[src/rtl/alarm_output_driver_if.sv]
// -----------------------------------------------------------------------------
// alarm_output_driver_if
//
// Purpose: groups the request levels coming from the anti-theft FSM and the
// physical alarm outputs into one bundle.
//
// Signals:
//   sirenRequest  - siren level requested by the anti-theft FSM
//   statusRequest - status-indicator level requested by the anti-theft FSM
//   sirenDrive    - modulated square wave to the siren transducer
//   sirenActive   - high while the siren is sounding
//   sirenTimedOut - high while the siren is held off by the max-sound cutoff
//   statusLed     - registered copy of statusRequest
//
// Modports:
//   master - the requesting side (drives requests, observes outputs)
//   slave  - the output driver itself
// -----------------------------------------------------------------------------
interface alarm_output_driver_if;
  logic sirenRequest;
  logic statusRequest;
  logic sirenDrive;
  logic sirenActive;
  logic sirenTimedOut;
  logic statusLed;

  modport master (
    output sirenRequest,
    output statusRequest,
    input  sirenDrive,
    input  sirenActive,
    input  sirenTimedOut,
    input  statusLed
  );

  modport slave (
    input  sirenRequest,
    input  statusRequest,
    output sirenDrive,
    output sirenActive,
    output sirenTimedOut,
    output statusLed
  );
endinterface

[src/rtl/alarm_output_driver.sv]
// -----------------------------------------------------------------------------
// alarm_output_driver
//
// Purpose: turns the level-type siren/status requests of the anti-theft FSM
// into physical outputs. The siren is a two-tone warble square wave that is
// cut off after a maximum continuous sounding time and stays off until the
// request drops. The status LED is a registered copy of its request.
//
// Optional feature: define ALARM_CHIRP_EN to add a short tone-A arm chirp on
// every rising edge of statusRequest seen while idle.
//
// Ports:
//   clock - system clock
//   reset - asynchronous, active-low reset
//   bus   - alarm_output_driver_if.slave
//             sirenRequest, statusRequest (in)
//             sirenDrive, sirenActive, sirenTimedOut, statusLed (out)
// -----------------------------------------------------------------------------
module alarm_output_driver #(
  parameter int TICK_DIV     = 50000,
  parameter int TONE_A_HALF  = 25000,
  parameter int TONE_B_HALF  = 33333,
  parameter int WARBLE_TICKS = 250,
  parameter int MAX_ON_TICKS = 60000,
  parameter int CHIRP_TICKS  = 50
) (
  input  logic                 clock,
  input  logic                 reset,
  alarm_output_driver_if.slave bus
);

  localparam int HALF_MAX = (TONE_A_HALF > TONE_B_HALF) ? TONE_A_HALF : TONE_B_HALF;
  localparam int TICK_W   = (TICK_DIV     > 1) ? $clog2(TICK_DIV)     : 1;
  localparam int HALF_W   = (HALF_MAX     > 1) ? $clog2(HALF_MAX)     : 1;
  localparam int WARB_W   = (WARBLE_TICKS > 1) ? $clog2(WARBLE_TICKS) : 1;
  localparam int ON_W     = (MAX_ON_TICKS > 1) ? $clog2(MAX_ON_TICKS) : 1;

  // Counters compare against their last value, so the terminal value itself
  // never has to be representable in the counter.
  localparam logic [TICK_W-1:0] TICK_LAST   = TICK_W'(TICK_DIV - 1);
  localparam logic [HALF_W-1:0] HALF_A_LAST = HALF_W'(TONE_A_HALF - 1);
  localparam logic [HALF_W-1:0] HALF_B_LAST = HALF_W'(TONE_B_HALF - 1);
  localparam logic [WARB_W-1:0] WARB_LAST   = WARB_W'(WARBLE_TICKS - 1);
  localparam logic [ON_W-1:0]   ON_LAST     = ON_W'(MAX_ON_TICKS - 1);

  // An illegal parameter set shows up as this named block in elaboration.
  if (TICK_DIV < 1 || WARBLE_TICKS < 1 || MAX_ON_TICKS < 1 || CHIRP_TICKS < 1 ||
      TONE_A_HALF < 2 || TONE_B_HALF < 2) begin : gBadParams
  end

`ifdef ALARM_CHIRP_EN
  localparam int CHIRP_W = (CHIRP_TICKS > 1) ? $clog2(CHIRP_TICKS) : 1;
  localparam logic [CHIRP_W-1:0] CHIRP_LAST = CHIRP_W'(CHIRP_TICKS - 1);

  typedef enum logic [1:0] {IDLE, SOUNDING, CUTOFF, CHIRP} state_t;

  logic [CHIRP_W-1:0] chirpCnt_q, chirpCnt_d;
`else
  typedef enum logic [1:0] {IDLE, SOUNDING, CUTOFF} state_t;
`endif

  state_t             state_q, state_d;
  logic [TICK_W-1:0]  tickCnt_q, tickCnt_d;
  logic [HALF_W-1:0]  halfCnt_q, halfCnt_d;
  logic [WARB_W-1:0]  warbleCnt_q, warbleCnt_d;
  logic [ON_W-1:0]    onTicks_q, onTicks_d;
  logic               toneB_q, toneB_d;
  logic               sirenDrive_q, sirenDrive_d;
  logic               sirenActive_q;
  logic               sirenTimedOut_q;
  logic               statusLed_q;
  logic               tick;
  logic               halfHit;
  logic               startSound;

  assign tick    = (tickCnt_q == TICK_LAST);
  assign halfHit = (halfCnt_q == (toneB_q ? HALF_B_LAST : HALF_A_LAST));

  // Next-state logic. Entry into SOUNDING is collected in startSound so that
  // IDLE and CHIRP share one full initialisation of the tone machinery.
  always_comb begin
    state_d      = state_q;
    tickCnt_d    = tick ? '0 : tickCnt_q + 1'b1;
    halfCnt_d    = halfCnt_q;
    warbleCnt_d  = warbleCnt_q;
    onTicks_d    = onTicks_q;
    toneB_d      = toneB_q;
    sirenDrive_d = sirenDrive_q;
    startSound   = 1'b0;
`ifdef ALARM_CHIRP_EN
    chirpCnt_d   = chirpCnt_q;
`endif

    case (state_q)
      IDLE: begin
        sirenDrive_d = 1'b0;
        if (bus.sirenRequest) begin
          startSound = 1'b1;
        end
`ifdef ALARM_CHIRP_EN
        else if (bus.statusRequest && !statusLed_q) begin
          state_d      = CHIRP;
          tickCnt_d    = '0;
          halfCnt_d    = '0;
          toneB_d      = 1'b0;
          sirenDrive_d = 1'b1;
          chirpCnt_d   = '0;
        end
`endif
      end

      SOUNDING: begin
        if (!bus.sirenRequest) begin
          state_d      = IDLE;
          sirenDrive_d = 1'b0;
        end else if (tick && onTicks_q == ON_LAST) begin
          state_d      = CUTOFF;
          sirenDrive_d = 1'b0;
        end else begin
          if (halfHit) begin
            sirenDrive_d = ~sirenDrive_q;
            halfCnt_d    = '0;
          end else begin
            halfCnt_d = halfCnt_q + 1'b1;
          end
          if (tick) begin
            if (onTicks_q != '1) begin
              onTicks_d = onTicks_q + 1'b1;
            end
            // A tone swap restarts the half period and holds the output
            // level, overriding any toggle due in the same cycle.
            if (warbleCnt_q == WARB_LAST) begin
              toneB_d      = ~toneB_q;
              warbleCnt_d  = '0;
              halfCnt_d    = '0;
              sirenDrive_d = sirenDrive_q;
            end else begin
              warbleCnt_d = warbleCnt_q + 1'b1;
            end
          end
        end
      end

      CUTOFF: begin
        sirenDrive_d = 1'b0;
        if (!bus.sirenRequest) begin
          state_d = IDLE;
        end
      end

`ifdef ALARM_CHIRP_EN
      CHIRP: begin
        if (bus.sirenRequest) begin
          startSound = 1'b1;
        end else if (tick && chirpCnt_q == CHIRP_LAST) begin
          state_d      = IDLE;
          sirenDrive_d = 1'b0;
        end else begin
          if (halfHit) begin
            sirenDrive_d = ~sirenDrive_q;
            halfCnt_d    = '0;
          end else begin
            halfCnt_d = halfCnt_q + 1'b1;
          end
          if (tick) begin
            chirpCnt_d = chirpCnt_q + 1'b1;
          end
        end
      end
`endif

      default: begin
        state_d      = IDLE;
        sirenDrive_d = 1'b0;
      end
    endcase

    if (startSound) begin
      state_d      = SOUNDING;
      tickCnt_d    = '0;
      halfCnt_d    = '0;
      warbleCnt_d  = '0;
      onTicks_d    = '0;
      toneB_d      = 1'b0;
      sirenDrive_d = 1'b1;
    end
  end

  // State and output registers; status flags are decoded from the next state
  // so they line up with the state they describe.
  always_ff @(posedge clock or negedge reset) begin
    if (!reset) begin
      state_q         <= IDLE;
      tickCnt_q       <= '0;
      halfCnt_q       <= '0;
      warbleCnt_q     <= '0;
      onTicks_q       <= '0;
      toneB_q         <= 1'b0;
      sirenDrive_q    <= 1'b0;
      sirenActive_q   <= 1'b0;
      sirenTimedOut_q <= 1'b0;
      statusLed_q     <= 1'b0;
`ifdef ALARM_CHIRP_EN
      chirpCnt_q      <= '0;
`endif
    end else begin
      state_q         <= state_d;
      tickCnt_q       <= tickCnt_d;
      halfCnt_q       <= halfCnt_d;
      warbleCnt_q     <= warbleCnt_d;
      onTicks_q       <= onTicks_d;
      toneB_q         <= toneB_d;
      sirenDrive_q    <= sirenDrive_d;
      sirenActive_q   <= (state_d == SOUNDING);
      sirenTimedOut_q <= (state_d == CUTOFF);
      statusLed_q     <= bus.statusRequest;
`ifdef ALARM_CHIRP_EN
      chirpCnt_q      <= chirpCnt_d;
`endif
    end
  end

  assign bus.sirenDrive    = sirenDrive_q;
  assign bus.sirenActive   = sirenActive_q;
  assign bus.sirenTimedOut = sirenTimedOut_q;
  assign bus.statusLed     = statusLed_q;

endmodule

[src/flat_wrapper.sv]
// flat-port wrapper written by rule: the top's interface ports become plain ports
module alarm_output_driver_flat 
#(
  parameter int TICK_DIV     = 50000,
  parameter int TONE_A_HALF  = 25000,
  parameter int TONE_B_HALF  = 33333,
  parameter int WARBLE_TICKS = 250,
  parameter int MAX_ON_TICKS = 60000,
  parameter int CHIRP_TICKS  = 50
)
  (clock, reset, bus_sirenRequest, bus_statusRequest, bus_sirenDrive, bus_sirenActive, bus_sirenTimedOut, bus_statusLed);
  alarm_output_driver_if bus_i ();
  input  logic clock;
  input  logic reset;
  input wire logic [$bits(bus_i.sirenRequest)-1:0] bus_sirenRequest;
  input wire logic [$bits(bus_i.statusRequest)-1:0] bus_statusRequest;
  output wire logic [$bits(bus_i.sirenDrive)-1:0] bus_sirenDrive;
  output wire logic [$bits(bus_i.sirenActive)-1:0] bus_sirenActive;
  output wire logic [$bits(bus_i.sirenTimedOut)-1:0] bus_sirenTimedOut;
  output wire logic [$bits(bus_i.statusLed)-1:0] bus_statusLed;
  assign bus_i.sirenRequest = bus_sirenRequest;
  assign bus_i.statusRequest = bus_statusRequest;
  assign bus_sirenDrive = bus_i.sirenDrive;
  assign bus_sirenActive = bus_i.sirenActive;
  assign bus_sirenTimedOut = bus_i.sirenTimedOut;
  assign bus_statusLed = bus_i.statusLed;
  alarm_output_driver #(.TICK_DIV(TICK_DIV), .TONE_A_HALF(TONE_A_HALF), .TONE_B_HALF(TONE_B_HALF), .WARBLE_TICKS(WARBLE_TICKS), .MAX_ON_TICKS(MAX_ON_TICKS), .CHIRP_TICKS(CHIRP_TICKS)) u_core (.clock(clock), .reset(reset), .bus(bus_i));
endmodule
[config.mk]
export PLATFORM = asap7
export DESIGN_NAME = alarm_output_driver_flat
export DESIGN_NICKNAME = d
export VERILOG_FILES = /design/src/rtl/alarm_output_driver_if.sv /design/src/rtl/alarm_output_driver.sv /design/src/flat_wrapper.sv
export SDC_FILE = /design/constraint.sdc
export NUM_CORES = 1
export LEC_CHECK = 0
export BUFFER_PORTS_ARGS = -buffer_cell BUFx4_ASAP7_75t_R
export CORE_MARGIN = 1
export CORE_UTILIZATION = 45
export CORNER = BC
export DETAILED_ROUTE_END_ITERATION = 12
export SLEW_MARGIN = 20
export SYNTH_ARGS = -nofsm -noshare
export SYNTH_HDL_FRONTEND = slang
export SYNTH_SLANG_ARGS = --single-unit
[constraint.sdc]
# times in ps, capacitances in fF
create_clock -name clock -period 770 [get_ports clock]
set_input_delay 38.5 -clock clock [delete_from_list [all_inputs] [get_ports clock]]
set_output_delay 38.5 -clock clock [all_outputs]
set_load 5 [all_outputs]
; ---- After elaboration in Yosys (flattened, before gate mapping)
; Index checks and enable logic that the tools add are counted.
[op_classes]
reduce_logical = 11
eq_ne = 11
n_mux = 42
n_bitwise = 2
add_sub_neg = 4
[op_table]
columns = cell, count
row1 = $mux W16, 16
row2 = $add A16 B1 Y16 const B, 3
row3 = $mux W8, 6
row4 = $eq A16 B16 Y1 const B, 2
row5 = $eq A16 B16 Y1, 1
row6 = $ne A16 B16 Y1 const B, 1
row7 = $mux W1, 15
row8 = $reduce_and A5 Y1, 2
row9 = $reduce_bool A2 Y1, 5
row10 = $add A8 B1 Y8 const B, 1
row11 = $eq A8 B8 Y1 const B, 1
row12 = $mux W2, 4
row13 = $ne A6 B6 Y1 const B, 1
row14 = $pmux W2 S3, 1
row15 = $eq A2 B1 Y1 const B, 2
row16 = $eq A2 B2 Y1 const B, 2
row17 = $reduce_and A4 Y1, 1
row18 = $reduce_and A3 Y1, 1
row19 = $logic_not A2 Y1, 1
row20 = $ne A2 B1 Y1 const B, 1
row21 = $not A1 Y1, 2
row22 = $logic_and A1 B1 Y1, 1
[word_totals]
wordCells = 80
output_inout_bits = 4
input_bits = 4
ff_bits = 63

; ---- Depth between registers and ports, before layout
[logic_depth]
ltp_word = 9
mapped_depth = 10
ltp_nobuf = 7

; ---- Worst setup path before layout
; No wires, ideal clock.
[synth_path]
path_kind = reg2reg
from = reg u_core.tickCnt_q[0]
to = reg u_core.halfCnt_q[15]
path_buffers = 2
required_ps = 755.2
setup_time_ps = 14.8
arrival_ps = 247.2
setup_slack_ps = 508.0
period_less_slack_ps = 262.0
stages_incl_launch_ff = 10
cell_sequence = DFFASRHQNx1 -> OR4x1 -> OR5x1 -> NOR3x2 -> AO21x1 -> BUFx6f -> INVx5 -> OAI21x1 -> BUFx6f -> AND3x2
[synth_via]
elab_chain_cells = 6
word_cells_on_any_way = 9
cone_classes = eq/ne: 2 / mux: 5 / reduce/logical: 2
[synth_lines]
columns = item, line_no
row1 = start: declaration, alarm_output_driver.sv:63  ; logic [TICK_W-1:0] tickCnt_q, tickCnt_d;
row2 = start signal: assignment, alarm_output_driver.sv:208  ; tickCnt_q <= tickCnt_d;
row3 = $eq A16 B16 Y1 (*), alarm_output_driver.sv:76  ; assign tick = (tickCnt_q == TICK_LAST);
row4 = $mux W16, alarm_output_driver.sv:126  ; if (tick) begin
row5 = $mux W16, alarm_output_driver.sv:116  ; end else if (tick && onTicks_q == ON_LAST) begin
row6 = $mux W16, alarm_output_driver.sv:113  ; if (!bus.sirenRequest) begin
row7 = $mux W16, alarm_output_driver.sv:94  ; case (state_q)
row8 = $mux W16, alarm_output_driver.sv:178  ; if (startSound) begin
row9 = end signal: assignment, alarm_output_driver.sv:209  ; halfCnt_q <= halfCnt_d;
row10 = end: declaration, alarm_output_driver.sv:64  ; logic [HALF_W-1:0] halfCnt_q, halfCnt_d;
; Every way passes the cells marked *; elsewhere a longest branch is shown, timed or not. The select of a mux whose other input is x is not followed.
; A chain may end at the register's enable or synchronous reset.

; ---- Worst setup path after layout
; Same ends and word-level chain as after synthesis.

==> parameters.txt <==
Parameter                              Value

Worst setup path
  CP Class    flip-flop to flip-flop
  Worst Setup End Kind    flip-flop
  Startpoint class of the critical path    flip-flop
  Crit path max fanout    16
  Data arrival at the endpoint of the critical path    329 ps
  List of cells traversed by the critical path    OR4x1 > OR5x1 > NOR3x2 > AO21x1 > INVx5 > OAI21x1 > AND3x2
  Critical Path Slowest Stage Cell    DFFASRHQNx1
  Critical Path RT    802 ps
  CP max stage delay    57 ps

Clock network
  Clock buffers created by TritonCTS    9
  Resized cells post-CTS    0
  Clock tree root driver cell    BUFx4
  Worst-skew pair later-pin latency    46 ps
  Clock-pin transition on the worst setup and hold timing paths    15 ps
  CTS tree    done
  Post-CTS setup buffer count    0
  TritonCTS Sinks    61
  Clock buffer depth    2
  H-tree depth reported by CTS    3

Global routing
  Via count of the first global-routing pass    3306
  Largest net degree at the start of global routing    62
  Remaining Overflow, GRT    0
  Total global routing track utilization    0.0727
  Wire length of the first global-routing pass    1.56 mm

Timing
  Worst Max-Slew Pin Slew    122 ps
  Worst-case clock skew    2.93 ps
  Setup repair after global routing missed its margin    false
  Worst hold margin    7.58 ps
  Tightest slew margin relative to the limit    0.618
  Tcrit/Tclk final    0.385
  Hold violation total from the final report    0
  Setup violation total in the final timing report    0
  Slew Limit Fails    0
  Shortest period the worst path allows    297 ps
  Highest clock rate    3370 MHz
  Setup Total Neg Slack    0 ps

Routing
  Detailed-route via count    3671
  Count of nets left with antenna violations after detail routing    0
  Detailed-route wire length per cell    1.82 µm
  Number of detailed-route iterations in the first pass    3
  Final wirelength    944 µm
  Detail-routed via count per cell    7.07
  Starting DRC count in detailed routing    92
  Remaining DRCs    0

Floorplan
  Row count    39
  Area of the core region    113 µm²
  Die Y    12.8 µm
  Boundary pin count    8
  Die X    12.8 µm
  Initial standard-cell utilization of the core    0.465
  Overall die area    164 µm²

Logic synthesis
  Post-synth cell types    31
  Gate count after technology mapping    371
  Proportion of synthesized flip-flops having asynchronous set or reset    1.00
  Count of synthesis-stage warnings from yosys    1
  Syn Std Cell Area    52.6 µm²
  Register bit count reported by yosys    61
  Post-synth top flop    DFFASRHQNx1
  Sequential fraction of the synthesis area    0.440
  Mean instance size in the synthesized netlist    0.142 µm²

Pwr
  Net switching fraction of the power    0.321
  Gate power share    0.147
  Internal power of the cells    0.154 mW
  Peak ir drop on the vdd network    1.73 mV
  Power Dens Cells    3850 nW/µm²
  Net Sw Power    0.0728 mW
  Fraction of power consumed by sequential logic    0.413
  Clock group share of total power    0.440
  Static Leak    26.9 nW

Cells and area
  Filler-free cell count of the finished design    519
  Area added between synthesis and finish    12.1%
  Number of diodes added for antenna fixing    0
  Post-layout net count    440
  Share of layout cells above drive strength 1    0.227

Run status
  Result of the run    complete, no violations

Hold path
  Min-Delay Path Class    input pin to flip-flop

Placed design
  Routability cong.    0.529
  Detailed placement HPWL    653 µm
  Count of port buffers added during placement    7
  Cell count after placement    502

Run
  Max capacitance violation total    0
## sequential cells by signal, summed over array words and instances, names as in the netlist
signal / cells
u_core.bus.sirenActive: 1
u_core.warbleCnt_q: 8
u_core.bus.statusLed: 1
u_core.halfCnt_q: 16
u_core.tickCnt_q: 16
u_core.onTicks_q: 16
u_core.bus.sirenDrive: 1
u_core.bus.sirenTimedOut: 1
u_core.toneB_q: 1
## synthesized netlist by cell type (12+ instances only)
cell type / number / area share
OA211x2: 27 / 0.060
AO21x1: 19 / 0.032
DFFASRHQNx1: 61 / 0.44
NOR2x1: 18 / 0.030
OR5x1: 13 / 0.029
BUFx2: 12 / 0.017
OR3x1: 28 / 0.047
AND3x1: 21 / 0.035
OR2x2: 23 / 0.038
INVx1: 42 / 0.035
OR4x1: 17 / 0.033
NAND2x1: 18 / 0.030
OAI21x1: 24 / 0.053
## critical path, delay by kind of cell, from the launching register on
| family | cells | cell delay [ps] |
|---|---|---|
| AND/OR/NAND/NOR | 4 | 143 |
| buffers and inverters | 1 | 10 |
| AO/OA/AOI/OAI | 2 | 69 |
| flip-flops | 1 | 57 |
## layout make-up
type,instances,area [µm²]
Fill cell,606,54.2
Multi-Input combinational cell,252,26.3
Sequential cell,61,23.1
Tie cell,61,2.67
Tap cell,78,2.27
Inverter,43,1.94
Clock buffer,14,1.71
Timing Repair Buffer,8,0.787
Clock inverter,2,0.160
## logic make-up (layout without fill, tap and decap cells)
group	after synthesis	in the layout	synth area share
compound gates	82	82	0.180
xor+xnor	5	5	0.0152
flops	61	61	0.440
other cells	1	61	0.000831
buf+inv	57	67	0.0590
simple gates	165	165	0.305
## metal layers
metal	vias to the layer above	wire, µm	track usage
M1	1394	-	-
M2	2123	410	0.179
M3	135	462	0.139
M4	19	51	0.0143
M5	0	20	0.0253
M6	0	0	0
M7	-	0	0
## timing repair
action,CTS,global route
setup endpoints to repair,0,0
hold buffers,1,0
endpoints found under the hold margin,1,0
## through the flow
step | utilization | worst slack (ps) | power (mW) | area (µm²)
2_1_floorplan | - | 508 | 0.123 | 55.2
3_3_place_gp | 0.504 | 481 | 0.128 | 57.1
3_5_place_dp | 0.504 | 476 | 0.129 | 57.1
4_1_cts | 0.521 | 474 | 0.228 | 59.0
5_1_grt | 0.521 | 465 | 0.234 | 59.0
6_report | 0.521 | 473 | 0.227 | 59.0
## layout by cell type (no fill, tap or decap), drive strengths merged
cell	n
DFFASRHQN	61
TIEHI	61
INV	45
OR3	28
OA211	27
AND3	25
OAI21	24
OR2	23
BUF	22
AO21	19
NAND2	18
NOR2	18
OR4	17
OR5	13
AND2	9
AND4	7
AOI21	4
AO31	4
XOR2	3
AND5	3
NOR3	3
XNOR2	2
OA21	2
NAND3	1
AOI22	1
AO22	1
## power by group through the flow
stage	sequential [mW]	combinational, mW	clock [mW]
4_1_cts	0.0936	0.0334	0.101
5_1_grt	0.0941	0.0353	0.105
3_5_place_dp	0.0954	0.0331	0
2_1_floorplan	0.0929	0.0302	0
3_3_place_gp	0.0953	0.0329	0
6_report	0.0937	0.0334	0.100
## worst paths after layout
| path | startpoint | end | slack [ps] | depth (start not counted) |
|---|---|---|---|---|
| min in group asynchronous | reset | u_core.halfCnt_q[11]$_DFFE_PN0P_ | 11 | 1 |
| max reg2reg | u_core.tickCnt_q[0]$_DFF_PN0_ | u_core.halfCnt_q[15]$_DFFE_PN0P_ | 473 | 7 |
| min | bus_statusRequest | u_core.bus.statusLed$_DFF_PN0_ | 8 | 2 |
| min reg2reg | u_core.warbleCnt_q[2]$_DFFE_PN0P_ | u_core.warbleCnt_q[2]$_DFFE_PN0P_ | 48 | 1 |
| max | u_core.tickCnt_q[0]$_DFF_PN0_ | u_core.halfCnt_q[15]$_DFFE_PN0P_ | 473 | 7 |
| max in group asynchronous | reset | u_core.tickCnt_q[3]$_DFF_PN0_ | 727 | 1 |
Power figures use the tool's default switching activity.
